[src/rtl/fwd_scoreboard.sv]
// D-stage forwarding/stall unit with a shadow pipeline of destination records.
// Optional stall counters when FWD_STALL_CNT_EN is defined.
module fwd_scoreboard #(
  parameter int NPORT  = 2,
  parameter int NSTAGE = 3,
  parameter int TW     = 2
) (
  input  logic                  clk,
  input  logic                  reset,
  input  logic                  d_valid,
  input  logic [4:0]            d_a3,
  input  logic [TW-1:0]         d_tnew,
  input  logic [5*NPORT-1:0]    rd_addr,
  input  logic [TW*NPORT-1:0]   rd_tuse,
  input  logic [32*NPORT-1:0]   rd_data,
  input  logic [32*NSTAGE-1:0]  src_data,
  input  logic                  md_busy,
  input  logic                  d_is_md,
  output logic [32*NPORT-1:0]   fwd_data,
  output logic [NPORT-1:0]      fwd_pend,
`ifdef FWD_STALL_CNT_EN
  output logic [31:0]           stall_cnt,
  output logic [31:0]           stall_md,
`endif
  output logic                  stall
);

  typedef struct packed {
    logic          v;
    logic [4:0]    a3;
    logic [TW-1:0] tnew;
  } rec_t;

  rec_t rec [NSTAGE];

  logic          hit      [NPORT];
  logic [TW-1:0] hit_tnew [NPORT];
  logic [31:0]   hit_src  [NPORT];
  logic [NPORT-1:0] port_stall;
  logic          md_stall;

  // Records always shift; E..W never freeze, a D stall only injects a bubble.
  always_ff @(posedge clk) begin
    if (reset) begin
      for (int k = 0; k < NSTAGE; k++) rec[k] <= '0;
    end else begin
      rec[0].v    <= d_valid && (d_a3 != 5'd0) && !stall;
      rec[0].a3   <= d_a3;
      rec[0].tnew <= d_tnew;
      for (int k = 1; k < NSTAGE; k++) begin
        rec[k].v    <= rec[k-1].v;
        rec[k].a3   <= rec[k-1].a3;
        rec[k].tnew <= (rec[k-1].tnew == '0) ? '0
                     : rec[k-1].tnew - TW'(1);
      end
    end
  end

  // Scan oldest to youngest so the youngest match is the last write.
  always_comb begin
    for (int p = 0; p < NPORT; p++) begin
      hit[p]      = 1'b0;
      hit_tnew[p] = '0;
      hit_src[p]  = '0;
      for (int k = NSTAGE-1; k >= 0; k--) begin
        if (rec[k].v && rec[k].a3 == rd_addr[5*p +: 5]
            && rd_addr[5*p +: 5] != 5'd0) begin
          hit[p]      = 1'b1;
          hit_tnew[p] = rec[k].tnew;
          hit_src[p]  = src_data[32*k +: 32];
        end
      end
    end
  end

  always_comb begin
    fwd_data   = '0;
    fwd_pend   = '0;
    port_stall = '0;
    for (int p = 0; p < NPORT; p++) begin
      if (hit[p] && hit_tnew[p] == '0)
        fwd_data[32*p +: 32] = hit_src[p];
      else
        fwd_data[32*p +: 32] = rd_data[32*p +: 32];
      fwd_pend[p]   = hit[p] && hit_tnew[p] != '0;
      port_stall[p] = hit[p] && hit_tnew[p] > rd_tuse[TW*p +: TW];
    end
  end

  assign md_stall = d_is_md & md_busy;
  assign stall    = (|port_stall) | md_stall;

`ifdef FWD_STALL_CNT_EN
  always_ff @(posedge clk) begin
    if (reset) begin
      stall_cnt <= '0;
      stall_md  <= '0;
    end else begin
      if (stall)    stall_cnt <= stall_cnt + 32'd1;
      if (md_stall) stall_md  <= stall_md + 32'd1;
    end
  end
`endif

endmodule

[config.mk]
export PLATFORM = ihp-sg13g2
export DESIGN_NAME = fwd_scoreboard
export DESIGN_NICKNAME = d
export VERILOG_FILES = /design/src/rtl/fwd_scoreboard.sv
export SDC_FILE = /design/constraint.sdc
export NUM_CORES = 1
export LEC_CHECK = 0
export BUFFER_PORTS_ARGS = -buffer_cell sg13g2_buf_2
export CORE_MARGIN = 24
export CORE_UTILIZATION = 46
export DETAILED_ROUTE_END_ITERATION = 7
export HOLD_SLACK_MARGIN = 0.08
export PLACE_DENSITY = 0.83
export SYNTH_ARGS = -nofsm -noshare
export SYNTH_HDL_FRONTEND = slang
export SYNTH_SLANG_ARGS = --single-unit
[constraint.sdc]
create_clock -name clk -period 1.6 [get_ports clk]
set_input_delay 0.16 -clock clk [delete_from_list [all_inputs] [get_ports clk]]
set_output_delay 0.16 -clock clk [all_outputs]
set_load 0.1 [all_outputs]
[ihp-sg13g2_excerpts/config.mk]
# Excerpt of ihp-sg13g2/config.mk
# A value set with ?= is a default, which the design's own settings replace.
export DONT_USE_CELLS += \
sg13g2_lgcp_1 \
sg13g2_sighold \
sg13g2_slgcp_1 \
sg13g2_dfrbp_2
export MIN_ROUTING_LAYER    ?= Metal2
export MAX_ROUTING_LAYER    ?= Metal5
[ihp-sg13g2_excerpts/tech.lef]
# Excerpt of ihp-sg13g2/lef/sg13g2_tech.lef
LAYER Metal1
  TYPE ROUTING ;
  DIRECTION HORIZONTAL ;
  PITCH 0.42 ;
  WIDTH 0.16 ;
END Metal1
LAYER Metal2
  TYPE ROUTING ;
  DIRECTION VERTICAL ;
  PITCH 0.48 ;
  WIDTH 0.20 ;
END Metal2
LAYER Metal3
  TYPE ROUTING ;
  DIRECTION HORIZONTAL ;
  PITCH 0.42 ;
  WIDTH 0.20 ;
END Metal3
LAYER Metal4
  TYPE ROUTING ;
  DIRECTION VERTICAL ;
  PITCH 0.48 ;
  WIDTH 0.20 ;
END Metal4
LAYER Metal5
  TYPE ROUTING ;
  DIRECTION HORIZONTAL ;
  PITCH 0.42 ;
  WIDTH 0.20 ;
END Metal5
# Excerpt of ihp-sg13g2/lef/sg13g2_stdcell.lef
SITE CoreSite
  CLASS CORE ;
  SIZE 0.48 BY 3.78 ;
END CoreSite
[ihp-sg13g2_excerpts/setRC.tcl]
# Excerpt of ihp-sg13g2/setRC.tcl
# kohm/um and pF/um, for estimates until the routed wires are extracted.
set_layer_rc -layer Metal2 -resistance 2.53519E-03 -capacitance 1.69121E-04
set_layer_rc -layer Metal3 -resistance 1.54329E-03 -capacitance 1.82832E-04
set_layer_rc -layer Metal4 -resistance 6.31424E-04 -capacitance 1.66454E-04
set_layer_rc -layer Metal5 -resistance 6.84051E-04 -capacitance 8.57431E-05
set_wire_rc -signal -resistance 2.07259E-03 -capacitance 1.73072E-04
set_wire_rc -clock -resistance 2.48603E-03 -capacitance 1.44812E-04
[ihp-sg13g2_excerpts/cells.lib]
/* Parts of the Liberty data used for synthesis and timing (excerpt, values as in the source).
   Cells: for some kinds of gate, the type with the most total area after synthesis of run 1. It
   also covers part of the worst setup path after synthesis of run 1. Delay tables are given for
   some arcs of that path. Where several tables fit an arc's edges, the slowest sets its delay;
   tables that set no delay on this path are left out. Other cells, attributes and tables are
   omitted. */
/* ihp-sg13g2/lib/sg13g2_stdcell_typ_1p20V_25C.lib */
library (sg13g2_stdcell_typ_1p20V_25C) {
  delay_model : table_lookup;
  capacitive_load_unit (1,pf);
  leakage_power_unit : "1pW";
  time_unit : "1ns";
  voltage_unit : "1V";
  input_threshold_pct_fall : 50;
  input_threshold_pct_rise : 50;
  nom_temperature : 25;
  nom_voltage : 1.2;
  output_threshold_pct_fall : 50;
  output_threshold_pct_rise : 50;
  slew_lower_threshold_pct_fall : 20;
  slew_lower_threshold_pct_rise : 20;
  slew_upper_threshold_pct_fall : 80;
  slew_upper_threshold_pct_rise : 80;
  operating_conditions (sg13g2_stdcell_typ_1p20V_25C) {
    process : 1;
    temperature : 25;
    voltage : 1.2;
  }
  lu_table_template (TIMING_DELAY_7x7ds1) {
    variable_1 : input_net_transition;
    variable_2 : total_output_net_capacitance;
  }
  cell (sg13g2_a221oi_1) {
    area : 14.5152;
    pin (Y) {
      direction : "output";
      function : "!((A1*A2)+(B1*B2)+C1)";
      timing () {
        related_pin : "A2";
        timing_sense : negative_unate;
        timing_type : combinational;
        when : "(A1 * !B1 * !B2 * !C1)";
        cell_fall (TIMING_DELAY_7x7ds1) {
          index_1 ("0.0186, 0.0966, 0.174, 0.3294, 0.6408, 1.263, 2.5074");
          index_2 ("0.001, 0.0234, 0.039, 0.0648, 0.108, 0.18, 0.3");
          values ( \
            "0.0552026, 0.155315, 0.220844, 0.327872, 0.505909, 0.801355, 1.29329", \
            "0.0883934, 0.192661, 0.25844, 0.365528, 0.543579, 0.839288, 1.33081", \
            "0.112074, 0.226075, 0.293782, 0.401708, 0.579876, 0.87565, 1.36818", \
            "0.147756, 0.282244, 0.356759, 0.470356, 0.651347, 0.947513, 1.43954", \
            "0.198737, 0.371859, 0.460826, 0.589753, 0.785599, 1.09101, 1.58485", \
            "0.266986, 0.505638, 0.619567, 0.780686, 1.01003, 1.34929, 1.86871", \
            "0.356952, 0.690319, 0.850505, 1.06355, 1.35743, 1.76887, 2.35952" \
          );
        }
      }
    }
    pin (A1) {
      direction : "input";
      capacitance : 0.00296655;
    }
    pin (A2) {
      direction : "input";
      capacitance : 0.00300247;
    }
    pin (B1) {
      direction : "input";
      capacitance : 0.00292453;
    }
    pin (B2) {
      direction : "input";
      capacitance : 0.00302059;
    }
    pin (C1) {
      direction : "input";
      capacitance : 0.0028559;
    }
  }
  cell (sg13g2_a22oi_1) {
    area : 10.8486;
    cell_leakage_power : 138.865;
    pin (Y) {
      direction : "output";
      function : "!((A1*A2)+(B1*B2))";
    }
    pin (A1) {
      direction : "input";
      capacitance : 0.00310361;
    }
    pin (A2) {
      direction : "input";
      capacitance : 0.00309569;
    }
    pin (B1) {
      direction : "input";
      capacitance : 0.00303787;
    }
    pin (B2) {
      direction : "input";
      capacitance : 0.00301539;
    }
  }
  cell (sg13g2_dfrbpq_1) {
    area : 48.9888;
    cell_leakage_power : 510.516;
    pin (Q) {
      direction : "output";
      function : "IQ";
    }
    pin (CLK) {
      direction : "input";
      capacitance : 0.00276968;
    }
    pin (D) {
      direction : "input";
      capacitance : 0.00141962;
    }
    pin (RESET_B) {
      direction : "input";
      capacitance : 0.00508666;
    }
    ff (IQ,IQN) {
      clear : "RESET_B'";
      clocked_on : "CLK";
      next_state : "D";
    }
  }
  cell (sg13g2_mux2_1) {
    area : 18.144;
    cell_leakage_power : 246.339;
    pin (X) {
      direction : "output";
      function : "(!S*A0)+(S*A1)";
    }
    pin (A0) {
      direction : "input";
      capacitance : 0.00278055;
    }
    pin (A1) {
      direction : "input";
      capacitance : 0.00288461;
    }
    pin (S) {
      direction : "input";
      capacitance : 0.00505031;
    }
  }
  cell (sg13g2_nor2_1) {
    area : 7.2576;
    cell_leakage_power : 82.9235;
    pin (Y) {
      direction : "output";
      function : "!(A+B)";
    }
    pin (A) {
      direction : "input";
      capacitance : 0.00304068;
    }
    pin (B) {
      direction : "input";
      capacitance : 0.00291906;
    }
  }
  cell (sg13g2_nor3_1) {
    area : 9.072;
    pin (Y) {
      direction : "output";
      function : "!(A+B+C)";
      timing () {
        related_pin : "B";
        timing_sense : negative_unate;
        timing_type : combinational;
        cell_fall (TIMING_DELAY_7x7ds1) {
          index_1 ("0.0186, 0.0966, 0.174, 0.3294, 0.6408, 1.263, 2.5074");
          index_2 ("0.001, 0.0234, 0.039, 0.0648, 0.108, 0.18, 0.3");
          values ( \
            "0.0273602, 0.0768107, 0.110157, 0.165141, 0.257053, 0.410222, 0.665257", \
            "0.0555303, 0.123415, 0.159222, 0.215354, 0.307246, 0.460181, 0.715334", \
            "0.071386, 0.158705, 0.200644, 0.26168, 0.356224, 0.509528, 0.764505", \
            "0.0924749, 0.211859, 0.265388, 0.339547, 0.445844, 0.605727, 0.861685", \
            "0.12004, 0.28928, 0.362413, 0.460102, 0.592818, 0.779161, 1.054", \
            "0.152371, 0.3957, 0.500718, 0.635132, 0.816247, 1.05449, 1.38434", \
            "0.185397, 0.52852, 0.68235, 0.879703, 1.13179, 1.46298, 1.8961" \
          );
        }
      }
    }
    pin (A) {
      direction : "input";
      capacitance : 0.00301098;
    }
    pin (B) {
      direction : "input";
      capacitance : 0.00302226;
    }
    pin (C) {
      direction : "input";
      capacitance : 0.00289876;
    }
  }
  cell (sg13g2_o21ai_1) {
    area : 9.072;
    pin (Y) {
      direction : "output";
      function : "!((A1+A2)*B1)";
      timing () {
        related_pin : "A1";
        timing_sense : negative_unate;
        timing_type : combinational;
        cell_rise (TIMING_DELAY_7x7ds1) {
          index_1 ("0.0186, 0.0966, 0.174, 0.3294, 0.6408, 1.263, 2.5074");
          index_2 ("0.001, 0.0234, 0.039, 0.0648, 0.108, 0.18, 0.3");
          values ( \
            "0.0668415, 0.223627, 0.330984, 0.508018, 0.804765, 1.29807, 2.12143", \
            "0.0953483, 0.256032, 0.363672, 0.540956, 0.837477, 1.33134, 2.15476", \
            "0.113884, 0.283765, 0.391799, 0.569293, 0.86581, 1.36012, 2.18272", \
            "0.14018, 0.334521, 0.447091, 0.626565, 0.923634, 1.41808, 2.24234", \
            "0.177062, 0.419033, 0.545726, 0.737104, 1.04045, 1.5361, 2.35958", \
            "0.230108, 0.545586, 0.69841, 0.92049, 1.25197, 1.76604, 2.59242", \
            "0.311662, 0.729801, 0.929623, 1.20332, 1.59581, 2.17108, 3.04503" \
          );
        }
      }
    }
    pin (A1) {
      direction : "input";
      capacitance : 0.00337155;
    }
    pin (A2) {
      direction : "input";
      capacitance : 0.0033406;
    }
    pin (B1) {
      direction : "input";
      capacitance : 0.00320963;
    }
  }
}
Cells and area after synthesis of run 1, for the excerpt's cell types
Cells by type: dfrbpq_1 (count 24, area of all instances 1175.7 µm²); mux2_1 (count 64, area of all instances 1161.2 µm²); a22oi_1 (count 68, area of all instances 737.7 µm²); nor2_1 (count 74, area of all instances 537.1 µm²); a221oi_1 (count 7, area of all instances 101.6 µm²); nor3_1 (count 9, area of all instances 81.6 µm²); o21ai_1 (count 5, area of all instances 45.4 µm²); types not in the excerpt (23) (count 210, area of all instances 2235.3 µm²); total (count 461, area of all instances 6075.7 µm²).

Slew, load and delay along the worst setup path after synthesis of run 1
OpenSTA, ideal clock, no wires.

Path type: input-to-output. Arrival at the input port: 0.1600 ns.

Arcs: buf_8 (timing arc A->X, transitions fall->fall, input slew 0.0000 ns, load 0.0256 pF, arc delay 0.0628 ns); nor4_2 (timing arc D->Y, transitions fall->rise, input slew 0.0246 ns, load 0.0092 pF, arc delay 0.1138 ns); a221oi_1 (timing arc A2->Y, transitions rise->fall, input slew 0.1379 ns, load 0.0074 pF, arc delay 0.1322 ns); and4_1 (timing arc C->X, transitions fall->fall, input slew 0.1008 ns, load 0.0030 pF, arc delay 0.1184 ns); a221oi_1 (timing arc A2->Y, transitions fall->rise, input slew 0.0249 ns, load 0.0095 pF, arc delay 0.1968 ns); nor3_1 (timing arc B->Y, transitions rise->fall, input slew 0.1866 ns, load 0.0033 pF, arc delay 0.0822 ns); o21ai_1 (timing arc A1->Y, transitions fall->rise, input slew 0.0537 ns, load 0.0056 pF, arc delay 0.1126 ns); nand3_1 (timing arc B->Y, transitions rise->fall, input slew 0.0952 ns, load 0.1000 pF, arc delay 0.6797 ns).

Arrival time: 1.6584 ns. Data required time: 1.4400 ns. Path slack: -0.2184 ns.

==> flow_metrics.tcl, run 1 <==
set metrics [dict create \
    status "aborted with a tool error" \
    stop_stage "clock tree synthesis (4_1_cts)" \
    error_line "[ERROR DPL-0033] detailed placement checks failed during check placement." \
    yosysMostFrequentCell "nor2_1" \
    place_hpwl_um 29700 \
    rows 29 \
    ctsHtreeMaxLevel 2 \
    cts_hold_buf 0 \
    cts.repair.resized 26 \
    ios 253 \
    post-cts-setup-buffers 21 \
    ys_types 30 \
    synth_top_cell_area_share_pct 19.4 \
    yosysSeqAreaShare_pct 19.4 \
    numPortBuffers 252 \
    synth_common_cells "nor2_1 (74), a22oi_1 (68), a21oi_1 (66), mux2_1 (64), buf_1 (29)" \
    initial_core_util_pct 48.3 \
    avgSynthCellArea_sq_um 13.2 \
    synth_area_leaders "dfrbpq_1 (19%), mux2_1 (19%), a22oi_1 (12%)" \
    synth_top_cell_by_area "dfrbpq_1" \
    cts-root-buf "buf_4" \
    clockBufferDepth 2 \
    netlist_area_sq_um 6080 \
    die_w_um 163 \
    cts_inserted_buffers 5 \
    gp_congestion 0.663 \
    die_y_um 163 \
    synthCells 461 \
    synth_flop_cell "dfrbpq_1" \
    ys_warn_count 1 \
    ys_seq_elements 24 \
    cts.sinks 24 \
]
==> per-stage QoR <==
| stage | util [%] | worst slack (ns) | TNS [ns] | std cells | cell area, sq um |
|---|---|---|---|---|---|
| 2_1_floorplan | - | -0.199 | -1.82 | 484 | 6450 |
| 3_3_place_gp | 94.7 | -0.219 | -10.06 | 811 | 11900 |
| 3_5_place_dp | 94.7 | -0.510 | -25.93 | 811 | 11900 |
==> kinds of logic after synthesis <==
| family | after synthesis | share of synthesized area [%] |
|---|---|---|
| flops | 24 | 19.4 |
| xor+xnor | 26 | 6.21 |
| compound gates | 147 | 24.6 |
| mux | 64 | 19.1 |
| other cells | 1 | 0.119 |
| buf+inv | 52 | 9.47 |
| simple gates | 147 | 21.1 |
==> inputs of run 2 (changes only) <==
--- a/config.mk
+++ b/config.mk
@@ -7,10 +7,9 @@
 export LEC_CHECK = 0
 export BUFFER_PORTS_ARGS = -buffer_cell sg13g2_buf_2
 export CORE_MARGIN = 24
-export CORE_UTILIZATION = 46
+export CORE_UTILIZATION = 40
 export DETAILED_ROUTE_END_ITERATION = 7
-export HOLD_SLACK_MARGIN = 0.08
-export PLACE_DENSITY = 0.83
+export PLACE_DENSITY_LB_ADDON = 0.15
 export SYNTH_ARGS = -nofsm -noshare
 export SYNTH_HDL_FRONTEND = slang
 export SYNTH_SLANG_ARGS = --single-unit
==> run 2 against run 1 <==
The flow now finishes, with violations (negative setup slack). Synthesized cell count unchanged. Area after synthesis unchanged.
==> flow_metrics.tcl, run 2 <==
set metrics [dict create \
    crit_required_ns 1.44 \
    cts_tree "done" \
    hold_depth 2 \
    max_freq_mhz 464 \
    worst_slew_pin_slew_ns 0.317 \
    pwr-share-seq_pct 37.8 \
    critPathMaxStageDelay_ns 0.24 \
    viasPerCell 6.18 \
    ys_seq_elements 24 \
    ys_types 30 \
    worstSetupEndpointType "primary output" \
    ff2ff_path_depth 11 \
    drt-total-wl_um 28500 \
    cap_violations 0 \
    die_y_um 171 \
    slew_headroom_pct 87.4 \
    numPortBuffers 252 \
    crit_fanout 4 \
    combPwrFrac_pct 52.0 \
    cts_inserted_buffers 5 \
    final_common_cell "buf_2" \
    clockBufferDepth 2 \
    areaGrowthSynthToFinish_pct 106 \
    finalSetupTns_ns -31.71 \
    rows 31 \
    cp_data_arrival_time_ns 1.99 \
    grt_max_degree 9 \
    path_cells "or2_1, a221oi_1, nand4_1, o21ai_1, a22oi_1, o21ai_1, buf_4, buf_8, mux2_2, buf_16" \
    rrSetupSlack_ns -0.07 \
    worstSetupPathType "reg2out" \
    synth_common_cells "nor2_1 (74), a22oi_1 (68), a21oi_1 (66), mux2_1 (64), buf_1 (29)" \
    instances_no_fill 849 \
    vdd.ir_drop.worst_uv 3910 \
    r2r-start "rec[2][3]" \
    cp-start-kind "register" \
    place_inst 825 \
    dieArea_sq_um 29300 \
    drc 0 \
    insertedDiodeCount 0 \
    place_hpwl_um 24000 \
    holdPathEnd "rec[0][0]" \
    period_needed_ns 2.15 \
    vias 5245 \
    yosysMostFrequentCell "nor2_1" \
    post-route-cell-area_sq_um 12500 \
    p_leak_nw 301 \
    hold_viol 0 \
    drive_gt1_share_pct 47.9 \
    status "finished, violations left" \
    nWellTaps 0 \
    switching_share_pct 31.5 \
    clkLatencyLatePin_ns 0.19 \
    first_pass_iters 5 \
    worstHoldStart "d_tnew[0]" \
    layout_common_cells "buf_2 (210), buf_1 (91), buf_16 (74), nor2_1 (69), a22oi_1 (68)" \
    cts.sinks 24 \
    yosysSeqAreaShare_pct 19.4 \
    slew_viol_final 0 \
    worstReg2RegEnd "rec[0][7]" \
    pwr-share-clk_pct 10.3 \
    top_regs "rec: 24 flops" \
    cpMostUsedCell "o21ai_1" \
    clkTransAtPathRegs_ns 0.04 \
    synth_top_cell_area_share_pct 19.4 \
    hold_path_class "in2reg" \
    intPower_mw 1.54 \
    period_share_pct 135 \
    drtIter0Drc 499 \
    coreArea_sq_um 14400 \
    netlist_area_sq_um 6080 \
    worst_slack_ns -0.553 \
    switchingPower_mw 0.709 \
    holdWs_ns 0.124 \
    ios 253 \
    initial_core_util_pct 42.2 \
    grt_pass1_wl_um 39900 \
    grt_pass1_vias 5053 \
    grt_use_total_pct 12.3 \
    cts-root-buf "buf_4" \
    ant_nets 0 \
    power.density_nw_per_um2 180 \
    violations "negative setup slack" \
    clock_skew_ns 0.000789 \
    ys_warn_count 1 \
    antenna_found_initial 0 \
    synth_area_leaders "dfrbpq_1 (19%), mux2_1 (19%), a22oi_1 (12%)" \
    synth_flop_cell "dfrbpq_1" \
    synthCells 461 \
    nets 1037 \
    rsz0062_at_grt "true" \
    fanout_violations 0 \
    synth_top_cell_by_area "dfrbpq_1" \
    die_w_um 171 \
    gp_congestion 0.617 \
    cpMaxStageDelayCell "a221oi_1" \
    wl_per_cell_um 33.5 \
    grt_overflow 0 \
    ctsHtreeMaxLevel 2 \
    setup_viol 68 \
    cts_hold_buf 0 \
    place_area_sq_um 11900 \
    avgSynthCellArea_sq_um 13.2 \
    regMostFlops "rec" \
    largest_reg_flops 24 \
]
==> run 2: cell counts after synthesis <==
Identical to the previous run, type by type.
==> run 2: worst max-delay path by stage <==
stage	from	slack, ns	end	depth (start not counted)
6_report	rec[2][3]	-0.55	fwd_data[1]	10
5_1_grt	rec[2][3]	-0.59	fwd_data[20]	10
4_1_cts	rec[2][3]	-0.39	fwd_data[20]	10
3_5_place_dp	rd_addr[1]	-0.35	fwd_data[19]	12
3_3_place_gp	rd_addr[1]	-0.27	fwd_data[20]	11
2_1_floorplan	rd_addr[6]	-0.20	stall	8
==> run 2: cells by family (layout without fill, tap and decap cells) <==
kind of cell | count (synthesis) | after routing | synth area share (%)
buffers and inverters | 52 | 417 | 9.47
other | 1 | 24 | 0.119
multiplexers | 64 | 64 | 19.1
flip-flops | 24 | 24 | 19.4
XOR/XNOR | 26 | 26 | 6.21
AND/OR/NAND/NOR | 147 | 147 | 21.1
AO/OA/AOI/OAI | 147 | 147 | 24.6
==> run 2: final cells by class <==
| type | count | area [sq um] |
|---|---|---|
| timing repair buffer | 402 | 6500 |
| tie | 24 | 174 |
| fill | 448 | 1900 |
| inverter | 10 | 59.9 |
| clock buffer | 5 | 72.6 |
| sequential | 24 | 1190 |
| multi-input combinational | 384 | 4500 |
==> run 2: power groups by stage <==
stage               clock network [mW]  logic [mW]  registers [mW]
floorplan                            0       0.494           0.851
global placement                     0        1.11           0.854
detailed placement                   0        1.14           0.855
CTS                              0.237        1.15           0.846
global route                     0.258        1.21           0.850
finish                           0.232        1.17           0.850
==> run 2: what timing repair did <==
item / in CTS / in global routing
resized for setup: 35 / 34
gates cloned: 0 / 0
pin swaps: 19 / 18
setup buffers: 23 / 8
endpoints found under the setup margin: 68 / 68
==> run 2: routing by layer <==
| layer | vias to the layer above | wire length, um | track usage [%] |
|---|---|---|---|
| Metal1 | 2464 | - | - |
| Metal5 | - | 2 | 0 |
| Metal4 | 4 | 2600 | 1.42 |
| Metal2 | 2376 | 14300 | 32.4 |
| Metal3 | 401 | 11600 | 17.4 |
==> run 2: critical path: cells and delay by family (launching register included) <==
kind / cells / cell delay (ns)
AOI/OAI and AO/OA: 4 / 0.69
muxes: 1 / 0.20
DFF: 1 / 0.19
buffers and inverters: 3 / 0.41
and+or+nand+nor: 2 / 0.30
==> run 2: per-stage QoR <==
step / power [mW] / utilization (%) / setup WS [ns]
2_1_floorplan: 1.34 / - / -0.199
3_3_place_gp: 1.97 / 82.7 / -0.267
3_5_place_dp: 1.99 / 82.7 / -0.348
4_1_cts: 2.23 / 85.8 / -0.392
5_1_grt: 2.32 / 86.8 / -0.593
6_report: 2.25 / 86.8 / -0.553
(Power assumes the default switching activity.)
